## src/rtl/warp_scheduler.sv

```systemverilog
// Round-robin warp scheduler: owns per-warp PC and done state and sequences the
// shared fetch/decode/execute datapath one granted warp at a time.
package warp_scheduler_pkg;
  typedef enum logic [2:0] {
    WARP_IDLE, WARP_FETCH, WARP_DECODE, WARP_REQUEST,
    WARP_WAIT, WARP_EXECUTE, WARP_UPDATE, WARP_DONE
  } warp_state_t;
endpackage

// Per-warp context: PC and halted/unused bit.
module warp_scheduler_ctx #(
  parameter int PC_WIDTH = 32
) (
  input  logic                clk,
  input  logic                reset,
  input  logic                i_load,
  input  logic [PC_WIDTH-1:0] i_load_pc,
  input  logic                i_load_done,
  input  logic                i_upd,
  input  logic [PC_WIDTH-1:0] i_upd_pc,
  input  logic                i_halt,
  output logic [PC_WIDTH-1:0] o_pc,
  output logic                o_done
);
  logic [PC_WIDTH-1:0] r_pc;
  logic                r_done;

  always_ff @(posedge clk or negedge reset) begin
    if (!reset) begin
      r_pc   <= '0;
      r_done <= 1'b0;
    end else if (i_load) begin
      r_pc   <= i_load_pc;
      r_done <= i_load_done;
    end else begin
      if (i_upd)  r_pc   <= i_upd_pc;
      if (i_halt) r_done <= 1'b1;
    end
  end

  assign o_pc   = r_pc;
  assign o_done = r_done;
endmodule

module warp_scheduler
  import warp_scheduler_pkg::*;
#(
  parameter int NUM_WARPS = 4,
  parameter int PC_WIDTH  = 32,
  parameter int PC_STEP   = 4
) (
  input  logic                           clk,
  input  logic                           reset,
  input  logic                           start,
  input  logic [$clog2(NUM_WARPS):0]     warp_count,
  input  logic [PC_WIDTH-1:0]            base_pc,
  output logic                           fetch_valid,
  output logic [PC_WIDTH-1:0]            fetch_pc,
  input  logic                           fetch_ready,
  input  logic                           decoded_halt,
  input  logic                           decoded_mem_read_enable,
  input  logic                           decoded_mem_write_enable,
  output logic                           lsu_req,
  input  logic                           lsu_done,
  input  logic                           branch_taken,
  input  logic [PC_WIDTH-1:0]            branch_target,
  output warp_state_t                    warp_state,
  output logic [$clog2(NUM_WARPS)-1:0]   active_warp,
  output logic [NUM_WARPS-1:0]           warp_done_mask,
  output logic                           done
);
  localparam int WW = $clog2(NUM_WARPS);
  localparam int CW = WW + 1;

  warp_state_t                        r_state, w_next;
  logic [WW-1:0]                      r_active, w_grant;
  logic [PC_WIDTH-1:0]                r_fetch_pc, w_new_pc;
  logic                               r_done, w_start, w_all_done, w_mem;
  logic [NUM_WARPS-1:0][PC_WIDTH-1:0] w_pc;
  logic [NUM_WARPS-1:0]               w_mask, w_upd, w_halt, w_load_done;

  assign w_start    = start && (r_state == WARP_IDLE || r_state == WARP_DONE);
  assign w_mem      = decoded_mem_read_enable | decoded_mem_write_enable;
  assign w_new_pc   = branch_taken ? branch_target : w_pc[r_active] + PC_WIDTH'(PC_STEP);
  assign w_all_done = &w_mask;

  generate
    for (genvar g = 0; g < NUM_WARPS; g++) begin : g_warp
      assign w_load_done[g] = (CW'(g) >= warp_count);
      assign w_upd[g]  = (r_state == WARP_UPDATE)  && (r_active == WW'(g)) && !w_mask[g];
      assign w_halt[g] = (r_state == WARP_REQUEST) && (r_active == WW'(g)) && decoded_halt;

      warp_scheduler_ctx #(.PC_WIDTH(PC_WIDTH)) u_ctx (
        .clk         (clk),
        .reset       (reset),
        .i_load      (w_start),
        .i_load_pc   (base_pc),
        .i_load_done (w_load_done[g]),
        .i_upd       (w_upd[g]),
        .i_upd_pc    (w_new_pc),
        .i_halt      (w_halt[g]),
        .o_pc        (w_pc[g]),
        .o_done      (w_mask[g])
      );
    end
  endgenerate

  // Scan downward so the nearest eligible warp after r_active wins; k=NUM_WARPS
  // wraps back onto r_active, making the current warp eligible last.
  always_comb begin
    w_grant = r_active;
    for (int k = NUM_WARPS; k >= 1; k--) begin
      if (!w_mask[r_active + WW'(k)]) w_grant = r_active + WW'(k);
    end
  end

  always_comb begin
    w_next = r_state;
    case (r_state)
      WARP_IDLE, WARP_DONE:
        if (w_start) w_next = (warp_count == '0) ? WARP_DONE : WARP_FETCH;
      WARP_FETCH:   if (fetch_ready) w_next = WARP_DECODE;
      WARP_DECODE:  w_next = WARP_REQUEST;
      WARP_REQUEST: begin
        if (decoded_halt) w_next = WARP_UPDATE;
        else if (w_mem)   w_next = WARP_WAIT;
        else              w_next = WARP_EXECUTE;
      end
      WARP_WAIT:    if (lsu_done) w_next = WARP_EXECUTE;
      WARP_EXECUTE: w_next = WARP_UPDATE;
      WARP_UPDATE:  w_next = w_all_done ? WARP_DONE : WARP_FETCH;
      default:      w_next = WARP_IDLE;
    endcase
  end

  always_ff @(posedge clk or negedge reset) begin
    if (!reset) begin
      r_state    <= WARP_IDLE;
      r_active   <= '0;
      r_fetch_pc <= '0;
      r_done     <= 1'b0;
    end else begin
      r_state <= w_next;
      if (w_start) begin
        r_active   <= '0;
        r_fetch_pc <= base_pc;
        r_done     <= (warp_count == '0);
      end else if (r_state == WARP_UPDATE) begin
        if (w_all_done) begin
          r_done <= 1'b1;
        end else begin
          r_active   <= w_grant;
          // The ctx PC write lands this same edge, so forward it on a self-regrant.
          r_fetch_pc <= (w_grant == r_active) ? w_new_pc : w_pc[w_grant];
        end
      end
    end
  end

  assign fetch_valid    = (r_state == WARP_FETCH);
  assign lsu_req        = (r_state == WARP_REQUEST) && !decoded_halt && w_mem;
  assign fetch_pc       = r_fetch_pc;
  assign warp_state     = r_state;
  assign active_warp    = r_active;
  assign warp_done_mask = w_mask;
  assign done           = r_done;
endmodule

```

## config.mk

```make
export PLATFORM = asap7
export DESIGN_NAME = warp_scheduler
export DESIGN_NICKNAME = d
export VERILOG_FILES = /design/src/rtl/warp_scheduler.sv
export SDC_FILE = /design/constraint.sdc
export NUM_CORES = 1
export LEC_CHECK = 0
export BUFFER_PORTS_ARGS = -buffer_cell BUFx2_ASAP7_75t_R
export CORE_AREA = 1 1 27.7 14.6
export CORNER = BC
export DETAILED_ROUTE_END_ITERATION = 8
export DIE_AREA = 0 0 28.7 15.6
export PLACE_DENSITY = 0.78
export SYNTH_ARGS = -nofsm -noshare
export SYNTH_HDL_FRONTEND = slang
export SYNTH_SLANG_ARGS = --single-unit
```

## constraint.sdc

```tcl
# times in ps, capacitances in fF
create_clock -name clk -period 260 [get_ports clk]
set_input_delay 26 -clock clk [delete_from_list [all_inputs] [get_ports clk]]
set_output_delay 26 -clock clk [all_outputs]
set_load 1 [all_outputs]
```

==> flow_summary.yaml, run 1 <==
sta:
  setup-violations-final: 148
  setup_ws_ps: -65.9
  fmaxAchievable_ghz: 3.07
  post-route-period-util_pct: 125
  slew_headroom_pct: 44.2
  final_max_slew_viol_count: 0
  finalHoldViolations: 0
  tightest_slew_ps: 179
  timing.setup.tns_ps: -6425
  worst_clock_skew_ps: 11.1
  fin_crit_ps: 326
  whs_ps: 0.186
  grt_setup_unrepaired: "true"
detailed_routing:
  vias: 17729
  firstDrtPassIters: 4
  drc: 0
  postRouteAntennaNets: 0
  first_iter_violations: 540
  wl_per_cell_um: 3.02
  wl_um: 6300
  viasPerCell: 8.51
synthesis:
  avgSynthCellArea_sq_um: 0.138
  yosysTopAreaCellShare_pct: 33.2
  synth_area_leaders: "DFFASRHQNx1 (33%), AND2x2 (6.5%), AO211x2 (6.5%), OR3x1 (5.5%), OA211x2 (5.0%)"
  yosys_warnings: 1
  synth_cell_type_count: 47
  yosys_register_bits: 170
  mappedNetlistArea_sq_um: 194
  yosys.area.top_type: "DFFASRHQNx1"
  yosysSeqAreaShare_pct: 33.2
  synth_cells: 1410
layout:
  seq_area_sq_um: 64.4
  final_common_cell: "BUFx2"
  final_util_pct: 68.8
  fin_cells: 2084
  diodes: 0
  final_cell_mix: "BUFx2 (201), BUFx3 (200), DFFASRHQNx1 (170), TIEHIx1 (170), AND2x2 (134)"
  multi_input_area_sq_um: 116
  fin_area_sq_um: 247
  drive_gt1_share_pct: 47.1
  syn2layout_area_growth_pct: 27.5
  fill_cells: 1686
  fin_nets: 2021
run_status:
  status: "finished, violations left"
  violations: "negative setup slack"
power_and_ir_drop:
  ir_drop_mv: 15.9
  seqPwrFrac_pct: 20.3
  power_frac_clock_pct: 10.9
  power.total_mw: 10.6
  p_int_mw: 6.13
  leakagePower_nw: 145
  p_sw_mw: 4.49
  swShare_pct: 42.3
  p_comb_share_pct: 68.8
  power_density_nw_per_um2: 42900
grt:
  grt-ovfl-total: 0
  grt_use_total_pct: 16.7
  grt_start_max_net_pins: 73
  grt_pass1_vias: 15130
  grt_pass1_wl_um: 9140
placed_design:
  place_area_sq_um: 227
  place_congestion: 0.649
  port_buffers: 119
  dp_slack_ps: -44.1
  dp_cells: 1943
  hpwl_um: 4560
setup_path:
  cp_data_arrival_time_ps: 370
  r2r-end: "g_warp[2].u_ctx.o_pc[29]"
  crit_path_start: "active_warp[1]"
  endpoint: "g_warp[2].u_ctx.o_pc[29]"
  r2r_slack_ps: -66
  start_kind: "flop"
  crit_type: "flop to flop"
  crit_fanout: 28
  r2r-start: "active_warp[1]"
  crit_path_end_kind: "flop"
  required_ps: 304
  r2r_cells: 10
clock_tree:
  cts.clk_slew.worst_paths_ps: 13
  htreeDepth: 4
  cts_tree: "done"
  clock_latency_ps: 68
  cts-root-buf: "BUFx8"
  cts_buffers: 17
  cts.sinks: 170
  max-clock-path-buffers: 2
min_path:
  min_path_type: "input pin to flop"
die:
  initial_utilization_pct: 54.0
  core_area_sq_um: 359
  die_height_um: 15.6
  dieArea_sq_um: 448
  die_x_um: 28.7
  io_pins: 120
  placementRows: 50
flow_run:
  cap_violations: 0
## worst min-delay path by stage
| stage | cells after the start | endpoint | from | slack (ps) |
|---|---|---|---|---|
| detailed placement | 1 | g_warp[0].u_ctx.o_pc[29] | reset | 31 |
| finish | 4 | g_warp[2].u_ctx.o_pc[19] | branch_target[19] | 0.2 |
| floorplan | 0 | active_warp[0] | reset | 9 |
| global route | 4 | fetch_pc[12] | base_pc[12] | 0.5 |
| global placement | 1 | g_warp[3].u_ctx.o_pc[29] | reset | 31 |
| CTS | 4 | g_warp[2].u_ctx.o_pc[31] | base_pc[31] | 0.05 |
## layout make-up
class,count,share of cell area [%]
Inverter,97,1.78
Sequential cell,170,26.1
Clock buffer,20,2.28
Timing Repair Buffer,475,17.7
Tap cell,126,1.49
Tie cell,170,3.01
Clock inverter,12,0.855
Multi-Input combinational cell,1014,46.8
## sequential cells by signal (all words and copies together), names as in the netlist
name	count
warp_state	3
g_warp.u_ctx.o_pc	128
active_warp	2
g_warp.u_ctx.o_done	4
fetch_pc	32
done	1
## logic make-up after synthesis
group | synth area share (%)
and+or+nand+nor | 22.2
xor gates and xnor gates | 0.579
other | 0.0225
AOI/OAI and AO/OA | 35.8
DFF | 33.2
buffers and inverters | 8.11
## synth_stat cells (all sizes together)
| master | n |
|---|---|
| AO21 | 91 |
| AND3 | 23 |
| AND4 | 13 |
| AO221 | 15 |
| AO222 | 5 |
| AO22 | 24 |
| OAI22 | 20 |
| TIEHI | 1 |
| OR2 | 20 |
| OA21 | 54 |
| AO33 | 1 |
| INV | 97 |
| DFFASRHQN | 170 |
| AOI211 | 29 |
| XNOR2 | 5 |
| OR5 | 2 |
| OR3 | 122 |
| NAND3 | 7 |
| NOR2 | 35 |
| AOI21 | 40 |
| AOI221 | 6 |
| OA222 | 4 |
| XOR2 | 2 |
| AND5 | 1 |
| AND2 | 145 |
| AO31 | 4 |
| AO211 | 54 |
| AO32 | 4 |
| OA31 | 3 |
| AOI22 | 14 |
| OA22 | 2 |
| BUF | 128 |
| OA211 | 83 |
| OAI21 | 71 |
| OR4 | 9 |
| OA33 | 1 |
| NAND2 | 105 |
## power by group through the flow
stage	clock [mW]	sequential (mW)	combinational [mW]
after CTS	1.15	2.13	7.07
after global routing	1.19	2.17	7.46
after global placement	0	2.14	6.68
after floorplan	0	2.09	5.20
final	1.16	2.16	7.30
after detailed placement	0	2.14	6.76
## timing repair
action | 4_1_cts | 5_1_grt
pin swaps | 62 | 37
hold endpoints to repair | 200 | 10
setup buffers | 16 | 8
hold buffers | 72 | 7
resized for setup | 53 | 21
gates cloned | 5 | 1
setup endpoints to repair | 130 | 150
## critical path, cell delays in order (launching register included)
cell	delay [ps]
DFFASRHQNx1	47
BUFx6f	22
BUFx12f	18
AND2x2	25
AO211x2	19
AO222x2	30
OR5x1	36
OR4x1	29
AO221x1	27
AO21x2	27
OAI21x1	11
## metal layers
layer	track usage [%]	wire length (um)	vias to the layer above
M7	0	0	-
M1	-	-	5960
M2	40.5	1970	9462
M5	2.79	145	8
M4	9.51	1460	195
M3	29.6	2720	2104
M6	0	12	0
No activity file was read; power rests on OpenSTA's default activity.
==> run 2, diff against run 1 <==
CORE_AREA = 2 2 19.3 22.9   (was 1 1 27.7 14.6)
DIE_AREA = 0 0 21.3 24.9   (was 0 0 28.7 15.6)
==> flow_summary.yaml, run 2 (same netlist as run 1, synthesis figures left out) <==
setup_path:
  cpMostUsedCell: "BUFx12f"
  endpoint: "fetch_pc[17]"
  start_kind: "flop"
  required_ps: 311
  cp_data_arrival_time_ps: 359
  r2r_cells: 12
  critPathBufInv: 5
  crit_chain: "BUFx6f > BUFx12f > INVx6 > BUFx12f > AND3x4 > AO221x2 > BUFx12f > AND2x2 > OR3x1 > OA211x2 > AOI21x1 > AO21x1"
  crit_type: "flop to flop"
  r2r_slack_ps: -48
  crit_slowest_cell: "DFFASRHQNx1"
  cp.depth: 12
  cp_top_family: "compound AO/OA/AOI/OAI gates"
  crit_fanout: 25
  slowest_delay_ps: 44
  crit_path_start: "active_warp[1]"
  crit_path_end_kind: "flop"
  r2r-start: "active_warp[1]"
  r2r-end: "fetch_pc[17]"
layout:
  fin_cells: 2112
  final_common_cell: "BUFx2"
  final_cell_mix: "BUFx2 (213), BUFx3 (193), DFFASRHQNx1 (170), TIEHIx1 (170), AND2x2 (138)"
  syn2layout_area_growth_pct: 27.1
  drive_gt1_share_pct: 47.3
  largest_register_ffs: 128
  diodes: 0
  fin_nets: 2024
detailed_routing:
  first_iter_violations: 482
  wl_um: 5800
  routedLengthm2_um: 1720
  viasPerCell: 8.02
  postRouteAntennaNets: 0
  wl_per_cell_um: 2.75
  wl_m4_um: 857
  vias: 16943
  drc: 0
  firstDrtPassIters: 6
  dr_wl_m3_um: 3040
min_path:
  min_path_type: "input pin to flop"
  hold_depth: 4
grt:
  grt_pass1_wl_um: 8500
  grt_use_total_pct: 12.7
  grt_start_max_net_pins: 64
  grt_pass1_vias: 14954
  grt-ovfl-total: 0
sta:
  grt_setup_unrepaired: "true"
  final_max_slew_viol_count: 0
  finalHoldViolations: 0
  fmaxAchievable_ghz: 3.24
  tightest_slew_ps: 178
  fin_crit_ps: 308
  setup-violations-final: 144
  post-route-period-util_pct: 119
  whs_ps: 1.59
  slew_headroom_pct: 44.3
  setup_ws_ps: -48.3
  worst_clock_skew_ps: 5.04
die:
  die_x_um: 21.3
  placementRows: 76
  dieArea_sq_um: 530
  initial_utilization_pct: 54.9
  core_area_sq_um: 353
  die_height_um: 24.9
  io_pins: 120
power_and_ir_drop:
  swShare_pct: 41.0
  leakagePower_nw: 143
  p_int_mw: 6.02
  power_frac_clock_pct: 9.0
  seqPwrFrac_pct: 20.5
  power_density_nw_per_um2: 41400
  p_comb_share_pct: 70.4
  p_sw_mw: 4.19
  ir_drop_mv: 13.2
clock_tree:
  cts-root-buf: "BUFx4"
  max-clock-path-buffers: 2
  cts.sinks: 170
  clock_latency_ps: 67
  cts_buffers: 17
  cts.clk_slew.worst_paths_ps: 14
  cts_tree: "done"
  htreeDepth: 4
run_status:
  violations: "negative setup slack"
  status: "finished, violations left"
flow_run:
  cap_violations: 0
placed_design:
  port_buffers: 119
  dp_slack_ps: -46.0
  dp_cells: 1963
  hpwl_um: 4150
  place_congestion: 0.649
## run 2: worst min-delay path by stage
stage / from / endpoint
2_1_floorplan: reset / active_warp[0]
3_3_place_gp: warp_count[2] / g_warp[3].u_ctx.o_done
3_5_place_dp: warp_count[2] / g_warp[3].u_ctx.o_done
4_1_cts: branch_target[12] / g_warp[0].u_ctx.o_pc[12]
5_1_grt: branch_target[24] / fetch_pc[24]
6_report: base_pc[18] / fetch_pc[18]
## run 2: per-layer routing
layer / global-route usage (%) / vias up / part of all wire (%)
M3: 28.3 / 1615 / 52
M1: - / 5965 / -
M4: 2.89 / 167 / 15
M5: 2.97 / 5 / 3.2
M6: 0 / 2 / 0.017
M2: 27.3 / 9189 / 30
M7: 0 / - / 0
## run 2: what timing repair did
action,4_1_cts,5_1_grt
cloned,6,5
pin swaps,27,77
setup buffers,3,14
endpoints found under the setup margin,143,149
hold endpoints to repair,172,2
hold buffers,89,2
gates resized for setup,37,50
## run 2: area by class of cell
cell class | count | area [sq um]
fill | 1643 | 107
tie | 170 | 7.44
multi-input combinational | 1014 | 116
clock inverter | 3 | 0.262
sequential | 170 | 64.4
tap | 152 | 4.43
inverter | 97 | 4.45
clock buffer | 28 | 5.12
timing repair inverter | 1 | 0.117
timing repair buffer | 477 | 44.6
## run 2: metrics by stage
step | util (%) | power (mW) | instance area (sq um) | TNS [ps]
final | 69.8 | 10.2 | 247 | -5035
after global routing | 69.8 | 10.5 | 247 | -5523
after CTS | 68.4 | 9.85 | 242 | -3879
after detailed placement | 64.4 | 8.81 | 228 | -4475
after global placement | 64.4 | 8.74 | 228 | -4195
after floorplan | - | 7.30 | 203 | -1656
## run 2: worst reg2reg max path, delay by kind of cell, from the launching register on
kind                   cells  stage delay (ps)
flip-flops                 1               44
AND/OR/NAND/NOR            3               75
buffers and inverters      5               88
AO/OA/AOI/OAI              4               88
## run 2: power groups by stage
| stage | combinational, mW | clock [mW] | sequential, mW |
|---|---|---|---|
| floorplan | 5.20 | 0 | 2.09 |
| global placement | 6.63 | 0 | 2.10 |
| detailed placement | 6.70 | 0 | 2.11 |
| CTS | 6.85 | 0.922 | 2.09 |
| global route | 7.39 | 0.955 | 2.12 |
| finish | 7.19 | 0.924 | 2.10 |
==> run 3, diff against run 2 <==
CELL_PAD_IN_SITES_DETAIL_PLACEMENT = 1   (was unset)
CELL_PAD_IN_SITES_GLOBAL_PLACEMENT = 2   (was unset)
CORE_AREA = 2 2 22.8 27.1   (was 2 2 19.3 22.9)
DIE_AREA = 0 0 24.8 29.1   (was 0 0 21.3 24.9)
PLACE_DENSITY = unset   (was 0.78)
PLACE_DENSITY_LB_ADDON = 0.1   (was unset)
==> flow_summary.yaml, run 3 (same netlist as run 1, synthesis figures left out) <==
die:
  io_pins: 120
  initial_utilization_pct: 37.7
  placementRows: 92
  die_x_um: 24.8
  die_height_um: 29.1
  dieArea_sq_um: 722
  core_area_sq_um: 515
sta:
  post-route-period-util_pct: 122
  fmaxAchievable_ghz: 3.16
  final_max_slew_viol_count: 0
  finalHoldViolations: 0
  tightest_slew_ps: 134
  timing.setup.tns_ps: -6198
  setup-violations-final: 149
  whs_ps: 4.21
  setup_ws_ps: -56.3
  slew_headroom_pct: 58.2
  grt_setup_unrepaired: "true"
  fin_crit_ps: 316
  worst_clock_skew_ps: 6.71
detailed_routing:
  dr_wl_m3_um: 3430
  vias: 16793
  drc: 0
  postRouteAntennaNets: 0
  routedLengthm2_um: 2610
  wl_m4_um: 521
  first_iter_violations: 375
  wl_um: 6710
  viasPerCell: 7.80
  wl_per_cell_um: 3.12
  firstDrtPassIters: 4
setup_path:
  r2r_slack_ps: -56
  r2r_cells: 13
  endpoint: "g_warp[3].u_ctx.o_pc[21]"
  required_ps: 314
  crit_type: "flop to flop"
  r2r-end: "g_warp[3].u_ctx.o_pc[21]"
  crit_path_start: "active_warp[1]"
  start_kind: "flop"
  r2r-start: "active_warp[1]"
  cp_data_arrival_time_ps: 371
  crit_fanout: 8
  crit_path_end_kind: "flop"
grt:
  grt_use_total_pct: 11.0
  grt_pass1_vias: 15278
  grt_pass1_wl_um: 9690
  grt-ovfl-total: 0
  grt_start_max_net_pins: 38
flow_run:
  cap_violations: 0
clock_tree:
  max-clock-path-buffers: 2
  cts_buffers: 17
  cts.clk_slew.worst_paths_ps: 11
  cts.sinks: 170
  cts_tree: "done"
  cts-root-buf: "BUFx8"
  clock_latency_ps: 64
  htreeDepth: 4
layout:
  largest_register_ffs: 128
  syn2layout_area_growth_pct: 29.7
  drive_gt1_share_pct: 47.6
  fin_cells: 2153
  fin_nets: 2035
  final_cell_mix: "BUFx2 (199), BUFx3 (199), DFFASRHQNx1 (170), TIEHIx1 (170), AND2x2 (132)"
  final_util_pct: 48.9
  diodes: 0
  fill_cells: 3427
run_status:
  status: "finished, violations left"
  violations: "negative setup slack"
power_and_ir_drop:
  ir_drop_mv: 12.5
  leakagePower_nw: 150
  power_density_nw_per_um2: 42600
  power.total_mw: 10.7
placed_design:
  hpwl_um: 4860
  dp_cells: 2003
  port_buffers: 119
  place_congestion: 0.592
min_path:
  min_path_type: "input pin to flop"
run 3: cell types whose count changed in the layout (fill, tap and decap cells not counted), sizes merged:
cell / previous run / this run
INV: 101 / 104
BUF: 505 / 511
run 3: stage by stage:
stage,instance area [sq um],setup slack [ps]
2_1_floorplan,203,-32.6
3_3_place_gp,230,-47.9
3_5_place_dp,230,-49.1
4_1_cts,251,-45.6
5_1_grt,252,-60.9
6_report,252,-56.3
run 3: how the worst min path moves through the flow:
stage                     cells past startpoint                     end              start
after floorplan                               0          active_warp[0]              reset
after detailed placement                      2  g_warp[3].u_ctx.o_done      warp_count[2]
final                                         5            fetch_pc[17]  branch_target[17]
after global routing                          4            fetch_pc[25]        base_pc[25]
after global placement                        2  g_warp[3].u_ctx.o_done      warp_count[2]
after CTS                                     5            fetch_pc[13]        base_pc[13]
run 3: layout make-up:
class | instances | area, sq um | share of cell area (%)
Clock buffer | 24 | 6.56 | 2.61
Clock inverter | 5 | 0.394 | 0.156
Inverter | 97 | 4.45 | 1.77
Multi-Input combinational cell | 1014 | 116 | 46.0
Sequential cell | 170 | 64.4 | 25.6
Tap cell | 184 | 5.37 | 2.13
Tie cell | 170 | 7.44 | 2.95
Timing Repair Buffer | 487 | 47.0 | 18.7
Timing Repair inverter | 2 | 0.233 | 0.0927
run 3: timing repair:
| item | CTS | global route |
|---|---|---|
| hold buffers | 77 | 0 |
| endpoints found under the setup margin | 142 | 157 |
| endpoints found under the hold margin | 171 | 0 |
| resized for setup | 99 | 16 |
| setup buffers | 26 | 3 |
| cloned | 12 | 3 |
| pin swaps | 96 | 27 |
run 3: routing by layer:
metal | part of all wire [%] | track usage [%] | vias to the layer above
M5 | 2.2 | 2.37 | 0
M1 | - | - | 5985
M6 | 0 | 0 | 0
M4 | 7.8 | 2.39 | 116
M3 | 51 | 22.9 | 877
M7 | 0 | 0 | -
M2 | 39 | 25.4 | 9815
run 3: worst max-delay path, stage by stage (launching register included):
cell and delay, ps:
DFFASRHQNx1 42, BUFx6f 19, BUFx12f 15, BUFx12f 19
AND2x2 16, AO211x2 20, AOI22x1 15, AND4x2 36
BUFx6f 18, AND3x1 21, BUFx3 14, OA31x2 23
AOI21x1 15, OA21x2 22
run 3: where the power goes:
group / internal (mW) / switching (mW)
combinational: 3.93 / 3.48
sequential: 1.71 / 0.433
clock: 0.729 / 0.443
